## src/rtl/ntt_pkg.sv

```systemverilog
// rtl/ntt_pkg.sv - shared NTT constants, loader FSM encoding and mod-Q helper
package ntt_pkg;

  localparam int DATA_WIDTH = 14;
  localparam int ADDR_WIDTH = 7;
  localparam int N          = 512;
  localparam int MODQ       = 12289;
  localparam int CNT_WIDTH  = $clog2(N);
  localparam int LANES      = 4;

  typedef enum logic [1:0] {
    IDLE,
    LOAD,
    FLUSH,
    DONE
  } state_t;

  // Inputs are below 2*MODQ, so one conditional subtraction fully reduces them.
  function automatic logic [DATA_WIDTH-1:0] reduce_q(input logic [DATA_WIDTH-1:0] x);
    return (x >= DATA_WIDTH'(MODQ)) ? x - DATA_WIDTH'(MODQ) : x;
  endfunction

endpackage

```

## src/rtl/ntt_bank_map.sv

```systemverilog
// rtl/ntt_bank_map.sv - digit-sum conflict-free bank map, shared by loader and NTT side
module ntt_bank_map
  import ntt_pkg::*;
(
  input  logic [ADDR_WIDTH-1:0] g,
  output logic [1:0]            s,
  output logic [LANES-1:0][1:0] lane_bank
);

  // 2-bit adds wrap, giving the base-4 digit sum mod 4 directly.
  always_comb begin
    s = {1'b0, g[6]} + g[5:4] + g[3:2] + g[1:0];
    for (int j = 0; j < LANES; j++) begin
      lane_bank[j] = 2'(j) + s;
    end
  end

endmodule

```

## src/rtl/ntt_input_loader.sv

```systemverilog
// rtl/ntt_input_loader.sv - streams N coefficients, reduces mod Q, packs groups of 4 into the banks
module ntt_input_loader
  import ntt_pkg::*;
(
  input  logic                  clk,
  input  logic                  rst,
  input  logic                  start,
  input  logic [DATA_WIDTH-1:0] din,
  input  logic                  din_valid,
  output logic                  din_ready,
  output logic                  wr_en,
  output logic [ADDR_WIDTH-1:0] wr_addr,
  output logic [DATA_WIDTH-1:0] wr_data_0,
  output logic [DATA_WIDTH-1:0] wr_data_1,
  output logic [DATA_WIDTH-1:0] wr_data_2,
  output logic [DATA_WIDTH-1:0] wr_data_3,
  output logic                  busy,
  output logic                  load_done
);

  state_t                 state;
  logic [CNT_WIDTH-1:0]   count;
  logic [DATA_WIDTH-1:0]  grp       [3];
  logic [DATA_WIDTH-1:0]  wr_data_q [LANES];
  logic [DATA_WIDTH-1:0]  lane_val  [LANES];
  logic [DATA_WIDTH-1:0]  bank_data [LANES];
  logic [DATA_WIDTH-1:0]  r;
  logic [ADDR_WIDTH-1:0]  g;
  logic [1:0]             lane;
  logic [1:0]             s;
  logic [LANES-1:0][1:0]  lane_bank;
  logic                   xfer;

  assign xfer = din_valid & din_ready;
  assign r    = reduce_q(din);
  assign g    = count[CNT_WIDTH-1:2];
  assign lane = count[1:0];

  ntt_bank_map u_bank_map (
    .g         (g),
    .s         (s),
    .lane_bank (lane_bank)
  );

  always_comb begin
    lane_val[0] = grp[0];
    lane_val[1] = grp[1];
    lane_val[2] = grp[2];
    lane_val[3] = r;
    bank_data   = '{default: '0};
    for (int j = 0; j < LANES; j++) begin
      bank_data[lane_bank[j]] = lane_val[j];
    end
    assert (lane_bank[0] == s);
  end

  always_ff @(posedge clk or posedge rst) begin
    if (rst) begin
      state     <= IDLE;
      count     <= '0;
      din_ready <= 1'b0;
      busy      <= 1'b0;
      load_done <= 1'b0;
      wr_en     <= 1'b0;
      wr_addr   <= '0;
      grp       <= '{default: '0};
      wr_data_q <= '{default: '0};
    end else begin
      wr_en     <= 1'b0;
      load_done <= 1'b0;
      unique case (state)
        IDLE: begin
          if (start) begin
            state     <= LOAD;
            count     <= '0;
            din_ready <= 1'b1;
            busy      <= 1'b1;
          end
        end
        LOAD: begin
          if (xfer) begin
            count <= count + 1'b1;
            unique case (lane)
              2'd0:    grp[0] <= r;
              2'd1:    grp[1] <= r;
              2'd2:    grp[2] <= r;
              default: begin
                wr_en     <= 1'b1;
                wr_addr   <= g;
                wr_data_q <= bank_data;
              end
            endcase
            // Last coefficient: count wraps to 0 and the final group drains in FLUSH.
            if (count == CNT_WIDTH'(N - 1)) begin
              state     <= FLUSH;
              din_ready <= 1'b0;
            end
          end
        end
        FLUSH: begin
          state     <= DONE;
          busy      <= 1'b0;
          load_done <= 1'b1;
        end
        DONE: begin
          state <= IDLE;
        end
        default: state <= IDLE;
      endcase
    end
  end

  assign wr_data_0 = wr_data_q[0];
  assign wr_data_1 = wr_data_q[1];
  assign wr_data_2 = wr_data_q[2];
  assign wr_data_3 = wr_data_q[3];

endmodule

```

## config.mk

```make
export PLATFORM = asap7
export DESIGN_NAME = ntt_input_loader
export DESIGN_NICKNAME = d
export VERILOG_FILES = /design/src/rtl/ntt_pkg.sv /design/src/rtl/ntt_bank_map.sv /design/src/rtl/ntt_input_loader.sv
export SDC_FILE = /design/constraint.sdc
export NUM_CORES = 1
export LEC_CHECK = 0
export BUFFER_PORTS_ARGS = -buffer_cell BUFx2_ASAP7_75t_R
export CORE_AREA = 1 1 14.6 14.8
export CORNER = BC
export CTS_BUF_LIST = BUFx4_ASAP7_75t_R BUFx8_ASAP7_75t_R
export CTS_CLUSTER_SIZE = 40
export DETAILED_ROUTE_END_ITERATION = 10
export DIE_AREA = 0 0 15.6 15.8
export GPL_ROUTABILITY_DRIVEN = 0
export PLACE_DENSITY = 0.84
export SLEW_MARGIN = 10
export SYNTH_ARGS = -nofsm -noshare
export SYNTH_HDL_FRONTEND = slang
export SYNTH_SLANG_ARGS = --single-unit
export TNS_END_PERCENT = 30
```

## constraint.sdc

```tcl
# times in ps, capacitances in fF
create_clock -name clk -period 830 [get_ports clk]
set_clock_uncertainty 20 [all_clocks]
set_input_delay 124.5 -clock clk [delete_from_list [all_inputs] [get_ports clk]]
set_output_delay 124.5 -clock clk [all_outputs]
set_load 2 [all_outputs]
```

==> results.ini, run 1 <==
[floorplan]
row_count = 50
fp.dieArea_sq_um = 246
initial_utilization_pct = 59.7
io_pins = 85
core_area_sq_um = 183
die_h_um = 15.8
die_x_um = 15.6

[place]
hpwlAfterDp_um = 1510
pre_cts_slack_ps = 327
io_buffers = 84

[clock_network]
numCtsBuffers = 17
post-cts-setup-buffers = 0
cts.sinks = 120
ctsResizeCount = 0
worstSkewPairLatency_ps = 60
cts_buffer_depth = 2
cts_tree = done
cts.clk_slew.worst_paths_ps = 11
root_buffer = BUFx4
cts_hold_buf = 0
h-tree-depth = 4

[timing]
relSlewSlack_pct = 31.1
period_minus_slack_ps = 464
tightest_slew_ps = 221
grt_setup_unrepaired = no
finalMaxSlewViolations = 0
hold_viol_final = 0
fin_tns_setup_ps = 0
fin_ws_ps = 366
fin_crit_sh_pct = 55.9
setup_viol = 0
whs_ps = 18.4
timing.fmax_mhz = 2150

[worst_hold_path]
holdCritPathClass = flip-flop to flip-flop

[worst_setup_path]
cp_cell_sequence = BUFx2 -> INVx1 -> OR4x1 -> OR2x2 -> BUFx3 -> INVx4 -> OA211x2 -> OA21x2 -> AOI22x1
end_kind = flip-flop
cp-start-kind = input port
critPathMaxFanout = 78
arrival_ps = 485
crit_slowest_cell = INVx4
cp_slowest_stage_delay_ps = 88
worstSetupPathType = input port to flip-flop
crit_required_ps = 851

[detailed_routing]
firstDrtPassIters = 4
drcViolationCount = 0
viasPerCell = 7.81
dr_wl_m3_um = 1170
routedWlPerCell_um = 2.23
num_vias = 8098
drtIter0Drc = 180
wl_m4_um = 303
wl_m2_um = 784
routed_wirelength_um = 2320
ant_nets = 0

[yosys]
ys_async_sr_fraction_pct = 100
syn_inst = 758
synth_seq_cells = 120
syn_avg_cell_area_sq_um = 0.144
synth_top_area_share_pct = 41.6
synth_top_area_cell = DFFASRHQNx1
synth-main-ff-cell = DFFASRHQNx1
yosys_warnings = 1
netlist_area_sq_um = 109
synth_cell_types = 43
ys_top_cells_by_area = DFFASRHQNx1, OA21x2, OA22x2
synth_seq_area_share_pct = 41.6

[flow_run]
drv_cap = 0

[finish]
antenna_cells = 0
area_growth_pct = 12.4
final_nets = 944
drive_gt1_share_pct = 36.2

[global_routing]
grt_overflow = 0
grt_use_total_pct = 11.5
grt_max_degree = 79
grt_pass1_wl_um = 3620
grt_pass1_vias = 7093

[run_status]
status = complete, no violations

routing by layer:
metal | GRT usage, % | part of all wire (%)
M7 | 0 | 0
M6 | 0 | 0
M5 | 2.51 | 2.4
M4 | 3.39 | 13
M3 | 23.6 | 51
M2 | 26.7 | 34
cells in the mapped netlist, drive strengths merged, types with 4 or more instances:
| library cell | count |
|---|---|
| INV | 87 |
| DFFASRHQN | 120 |
| AO22 | 8 |
| OAI21 | 17 |
| OAI22 | 23 |
| AO21 | 40 |
| AOI22 | 18 |
| AND2 | 26 |
| XNOR2 | 9 |
| NAND2 | 65 |
| AO221 | 7 |
| OA211 | 34 |
| OR2 | 8 |
| AOI21 | 15 |
| AND3 | 20 |
| NOR2 | 8 |
| AND4 | 4 |
| BUF | 59 |
| OA22 | 39 |
| XOR2 | 7 |
| AOI211 | 5 |
| OA21 | 88 |
| OR4 | 21 |
| OR3 | 21 |
area by class of cell:
type / count / area (sq um)
Tap cell: 100 / 2.92
Fill cell: 971 / 60.1
Timing Repair Buffer: 88 / 6.65
Multi-Input combinational cell: 491 / 54.4
Sequential cell: 120 / 45.5
Inverter: 87 / 3.86
Clock buffer: 23 / 3.81
Tie cell: 120 / 5.25
Clock inverter: 8 / 0.554
sequential cells by signal (all words and copies together), names as in the netlist:
register / count
busy: 1
count: 9
din_ready: 1
grp: 42
load_done: 1
state: 2
wr_addr: 7
wr_data_0: 14
wr_data_1: 14
wr_data_2: 14
wr_data_3: 14
wr_en: 1
cells in the final DEF, fill, tap and decap left out, types with 4 or more instances in the layout:
cell type    instances
AND4x1               4
OA22x2              39
OR2x2                8
OAI21x1             17
AND2x2              25
OA21x2              88
AND3x1              19
AO221x1              7
NOR2x1               7
DFFASRHQNx1        120
OR4x1               21
BUFx8               20
BUFx2               84
AO21x1              38
XOR2x2               7
INVx3                4
OA211x2             34
OAI22x1             23
NAND2x1             64
AO22x1               7
XNOR2x2              7
TIEHIx1            120
AOI22x1             18
AOI21x1             15
INVx1               85
OR3x1               21
AOI211x1             5
INVx2                4
cell families (layout without fill, tap and decap cells):
family	count (synthesis)	in the layout	share of synthesized area, %
compound gates	298	298	32.5
simple gates	176	176	14.7
buf+inv	146	206	8.62
flops	120	120	41.6
xor+xnor	16	16	2.37
fa+ha+maj	1	1	0.187
other cells	1	120	0.0400
metrics by stage:
stage                     area [sq um]  std cells  util (%)
after global routing               123       1037      67.2
after detailed placement           119       1006      64.8
final                              123       1037      67.2
after global placement             118       1005      64.6
after CTS                          123       1037      67.2
after floorplan                    115        877         -
critical path: cells and delay by family:
family	cells	cell delay, ps
buf+inv	4	161
compound gates	3	93
simple gates	2	64
path summary, 6_finish.rpt:
kind                                    start            end  slack (ps)  cells after the start
worst max-delay path                din_valid   wr_data_2[7]         366                      9
worst min-delay path            wr_data_2[12]  wr_data_2[12]          18                      1
worst max register to register       state[1]   wr_data_2[7]         384                      8
worst min register to register  wr_data_2[12]  wr_data_2[12]          18                      1
max in group asynchronous                 rst        grp[18]         580                      3
min in group asynchronous                 rst          wr_en          88                      2
Power of run 1 is not shown: default switching activity piles up to over one toggle a cycle in this logic, so the estimate is an artifact.
==> inputs of run 2 (changes only) <==
--- a/config.mk
+++ b/config.mk
@@ -6,14 +6,14 @@
 export NUM_CORES = 1
 export LEC_CHECK = 0
 export BUFFER_PORTS_ARGS = -buffer_cell BUFx2_ASAP7_75t_R
-export CORE_AREA = 1 1 14.6 14.8
+export CORE_AREA = 1 1 15.2 15.4
 export CORNER = BC
 export CTS_BUF_LIST = BUFx4_ASAP7_75t_R BUFx8_ASAP7_75t_R
 export CTS_CLUSTER_SIZE = 40
 export DETAILED_ROUTE_END_ITERATION = 10
-export DIE_AREA = 0 0 15.6 15.8
+export DIE_AREA = 0 0 16.2 16.4
 export GPL_ROUTABILITY_DRIVEN = 0
-export PLACE_DENSITY = 0.84
+export PLACE_DENSITY = 0.81
 export SLEW_MARGIN = 10
 export SYNTH_ARGS = -nofsm -noshare
 export SYNTH_HDL_FRONTEND = slang
==> constraint.sdc (replaced) <==
# times in ps, capacitances in fF
create_clock -name clk -period 390 [get_ports clk]
set_clock_uncertainty 20 [all_clocks]
set_input_delay 58.5 -clock clk [delete_from_list [all_inputs] [get_ports clk]]
set_output_delay 58.5 -clock clk [all_outputs]
set_load 2 [all_outputs]
==> run 2 against run 1 <==
  * Routed wire length increased by 1.9%
  * Final cell count up 2.0%
  * Worst hold slack got worse by 14 ps
  * Setup slack lost 330 ps
  * Critical path depth fell by 2
  * Die area rose by 7.8%
  * Global-route usage is 0.66 points lower
  * Non-clock buffer count grew 15
  * Core utilization down 5.8 points
  * Highest routed layer unchanged
==> results.ini, run 2 (same netlist as run 1, synthesis figures left out) <==
[run_status]
status = complete, no violations

[global_routing]
grt_pass1_vias = 7168
grt_overflow = 0
grt_max_degree = 54
grt_pass1_wl_um = 3700
grt_use_total_pct = 10.8

[worst_setup_path]
reg2reg_to = wr_data_3[3]
arrival_ps = 378
crit_family = XOR/XNOR gates
worst-r2r-setup-slack_ps = 34
end_kind = flip-flop
ff2ff_path_depth = 7
cp_common_cell = XOR2x2
critPathBufInv = 0
crit_required_ps = 411
crit_slowest_cell = DFFASRHQNx1
cp-start-kind = flip-flop
cp_slowest_stage_delay_ps = 60
r2r_start = count[4]
critPathMaxFanout = 35
worstSetupPathType = flip-flop to flip-flop
cp_cell_sequence = FAx1 -> XOR2x2 -> XOR2x2 -> AND3x2 -> NOR2x2 -> OA211x2 -> OAI22x1

[worst_hold_path]
hold_path_end = state[1]
hold_depth = 3
holdCritPathClass = input port to flip-flop
min_from = din_valid

[floorplan]
die_x_um = 16.2
core_area_sq_um = 202
row_count = 53
die_h_um = 16.4
initial_utilization_pct = 54.0
io_pins = 85
fp.dieArea_sq_um = 266

[timing]
period_minus_slack_ps = 356
finalMaxSlewViolations = 0
setup_viol = 0
fin_tns_setup_ps = 0
grt_setup_unrepaired = no
tightest_slew_ps = 157
timing.fmax_mhz = 2810
hold_viol_final = 0
fin_crit_sh_pct = 91.3
relSlewSlack_pct = 50.9

[detailed_routing]
ant_nets = 0
drtIter0Drc = 300
wl_m2_um = 835
routedWlPerCell_um = 2.23
wl_m4_um = 323
viasPerCell = 7.76
dr_wl_m3_um = 1150
num_vias = 8212
drcViolationCount = 0
routed_wirelength_um = 2360
firstDrtPassIters = 4

[finish]
drive_gt1_share_pct = 37.2
final_nets = 959
largest_reg_flops = 42
instances_no_fill = 1058
regMostFlops = grp
antenna_cells = 0
multi_input_area_sq_um = 54.4
area_growth_pct = 13.7
seq_area_sq_um = 45.5
nFillCells = 1081
final_cell_area_sq_um = 124
layout_common_cells = DFFASRHQNx1, TIEHIx1, OA21x2

[clock_network]
cts_hold_buf = 1
h-tree-depth = 4
root_buffer = BUFx4
cts.sinks = 120
cts_buffer_depth = 2
cts.clk_slew.worst_paths_ps = 12
ctsResizeCount = 0
post-cts-setup-buffers = 0
worstSkewPairLatency_ps = 58
cts_tree = done
numCtsBuffers = 17

[place]
post-place-cells = 1026
placed_area_sq_um = 120
hpwlAfterDp_um = 1600
io_buffers = 84

[flow_run]
drv_cap = 0

run 2: cell count changes in the layout (fill, tap and decap cells not counted), sizes merged:
cell	previous run	this run
INV	95	98
BUF	111	123
run 2: layout make-up:
cell class	instances	area share, %
clock buffers	20	2.64
inverters	87	3.11
well taps	106	2.49
tie cells	120	4.22
clock inverters	11	0.727
flip-flops and latches	120	36.6
repair buffers	103	6.49
multi-input cells	491	43.7
run 2: worst max-delay path by stage:
stage / from / cells after the start / end
after global routing: count[4] / 7 / wr_data_3[3]
after global placement: count[4] / 7 / wr_data_3[5]
final: count[4] / 7 / wr_data_3[3]
after detailed placement: count[4] / 7 / wr_data_3[0]
after CTS: count[4] / 7 / wr_data_3[3]
after floorplan: rst / 1 / busy
run 2: metal layers:
| layer | track usage [%] | share of wire [%] | vias up |
|---|---|---|---|
| M7 | 0 | 0 | - |
| M5 | 2.45 | 2.2 | 0 |
| M2 | 26.4 | 35 | 4550 |
| M1 | - | - | 2924 |
| M6 | 0 | 0 | 0 |
| M4 | 3.28 | 14 | 62 |
| M3 | 21.1 | 49 | 676 |
run 2: worst min-delay path, delay by kind of cell:
family                 cells  cell delay, ps
buffers and inverters      1              11
AOI/OAI and AO/OA          1              14
and+or+nand+nor            1              11
run 2: metrics by stage:
stage | hold slack (ps) | setup slack (ps) | utilization (%)
detailed placement | 18.3 | 43.9 | 59.3
CTS | 2.61 | 39.4 | 61.4
floorplan | 17.2 | 89.0 | -
finish | 4.33 | 33.8 | 61.4
global route | 1.29 | 25.0 | 61.4
global placement | 18.3 | 48.9 | 59.3
Power of run 2 is left out for the same reason.
==> inputs of run 3 (changes only) <==
--- a/config.mk
+++ b/config.mk
@@ -6,12 +6,12 @@
 export NUM_CORES = 1
 export LEC_CHECK = 0
 export BUFFER_PORTS_ARGS = -buffer_cell BUFx2_ASAP7_75t_R
-export CORE_AREA = 1 1 15.2 15.4
+export CORE_AREA = 1.2 1.2 15.4 15.6
 export CORNER = BC
 export CTS_BUF_LIST = BUFx4_ASAP7_75t_R BUFx8_ASAP7_75t_R
 export CTS_CLUSTER_SIZE = 40
 export DETAILED_ROUTE_END_ITERATION = 10
-export DIE_AREA = 0 0 16.2 16.4
+export DIE_AREA = 0 0 16.6 16.8
 export GPL_ROUTABILITY_DRIVEN = 0
 export PLACE_DENSITY = 0.81
 export SLEW_MARGIN = 10
==> run 3 against run 2 <==
  * Die area is 5.0% higher
  * Non-clock buffer count is 2 higher
  * Global-route usage shrank 0.48 points
  * First-iteration DRC count fell by 10%
  * Critical path type unchanged
  * Critical endpoint is now wr_data_3[2]
  * Largest cell class unchanged
==> results.ini, run 3 (same netlist as run 1, synthesis figures left out) <==
[detailed_routing]
viasPerCell = 7.78
ant_nets = 0
num_vias = 8238
routedWlPerCell_um = 2.27
drcViolationCount = 0
firstDrtPassIters = 4
drtIter0Drc = 269
routed_wirelength_um = 2410

[floorplan]
die_h_um = 16.8
core_area_sq_um = 199
initial_utilization_pct = 55.0
die_x_um = 16.6
fp.dieArea_sq_um = 279
row_count = 52
io_pins = 85

[timing]
timing.fmax_mhz = 2690
fin_tns_setup_ps = 0
whs_ps = 3.97
relSlewSlack_pct = 58.2
fin_crit_sh_pct = 95.2
hold_viol_final = 0
finalMaxSlewViolations = 0
grt_setup_unrepaired = no
setup_viol = 0
tightest_slew_ps = 134
period_minus_slack_ps = 371
fin_ws_ps = 18.8

[clock_network]
cts_buffer_depth = 2
root_buffer = BUFx4
cts_tree = done
numCtsBuffers = 17
worstSkewPairLatency_ps = 58
ctsResizeCount = 0
post-cts-setup-buffers = 0
cts.clk_slew.worst_paths_ps = 13
h-tree-depth = 4
cts.sinks = 120

[finish]
regMostFlops = grp
area_growth_pct = 14.2
layout_common_cells = DFFASRHQNx1, TIEHIx1, OA21x2
largest_reg_flops = 42
final_nets = 961
antenna_cells = 0
drive_gt1_share_pct = 37.4

[place]
hpwlAfterDp_um = 1610
io_buffers = 84
pre_cts_slack_ps = 29.7

[global_routing]
grt_max_degree = 121
grt_pass1_wl_um = 3760
grt_use_total_pct = 10.3
grt_pass1_vias = 7155
grt_overflow = 0

[worst_setup_path]
arrival_ps = 393
crit_required_ps = 412
critPathMaxFanout = 35
cp-start-kind = flip-flop
end_kind = flip-flop
worstSetupPathType = flip-flop to flip-flop

[flow_run]
drv_cap = 0

[run_status]
status = complete, no violations

[worst_hold_path]
holdCritPathClass = input port to flip-flop

## run 3: final cells by class
class | count | area, sq um
Tie cell | 120 | 5.25
Clock buffer | 20 | 3.43
Timing Repair Buffer | 105 | 8.51
Inverter | 87 | 3.88
Tap cell | 104 | 3.03
Clock inverter | 12 | 0.904
Multi-Input combinational cell | 491 | 54.4
Fill cell | 1063 | 73.8
Sequential cell | 120 | 45.5
## run 3: path summary, 6_finish.rpt
check / startpoint / endpoint / slack, ps / cells after the start
setup / recovery: count[4] / wr_data_3[2] / 19 / 8
hold / removal: din_valid / state[1] / 4 / 3
setup reg to reg: count[4] / wr_data_3[2] / 19 / 8
hold reg to reg: wr_data_1[12] / wr_data_1[12] / 19 / 1
max in group asynchronous: rst / grp[4] / 250 / 5
min in group asynchronous: rst / wr_data_1[7] / 10 / 4
## run 3: repair_timing
| action | in CTS | in global routing |
|---|---|---|
| setup endpoints to repair | 0 | 0 |
| hold buffers | 1 | 1 |
| hold endpoints to repair | 2 | 3 |
## run 3: metrics by stage
stage | util (%) | area [sq um] | std cells
floorplan | - | 115 | 877
global placement | 60.4 | 120 | 1024
detailed placement | 60.4 | 120 | 1024
CTS | 62.7 | 124 | 1057
global route | 62.9 | 125 | 1059
finish | 62.9 | 125 | 1059
## run 3: critical path, cell delays in order, from the launching register on
cell,delay (ps)
DFFASRHQNx1,61
FAx1,48
BUFx6f,24
INVx1,26
BUFx3,26
AND3x1,28
NOR2x2,45
OA211x2,53
OAI22x1,11
## run 3: layer usage
metal	vias to the layer above	wire length [um]	GRT usage, %
M7	-	0	0
M6	0	0	0
M5	2	42	2.15
M4	56	325	2.97
M3	716	1170	20.1
M2	4536	868	25.5
M1	2928	-	-
Power of run 3 is left out for the same reason.
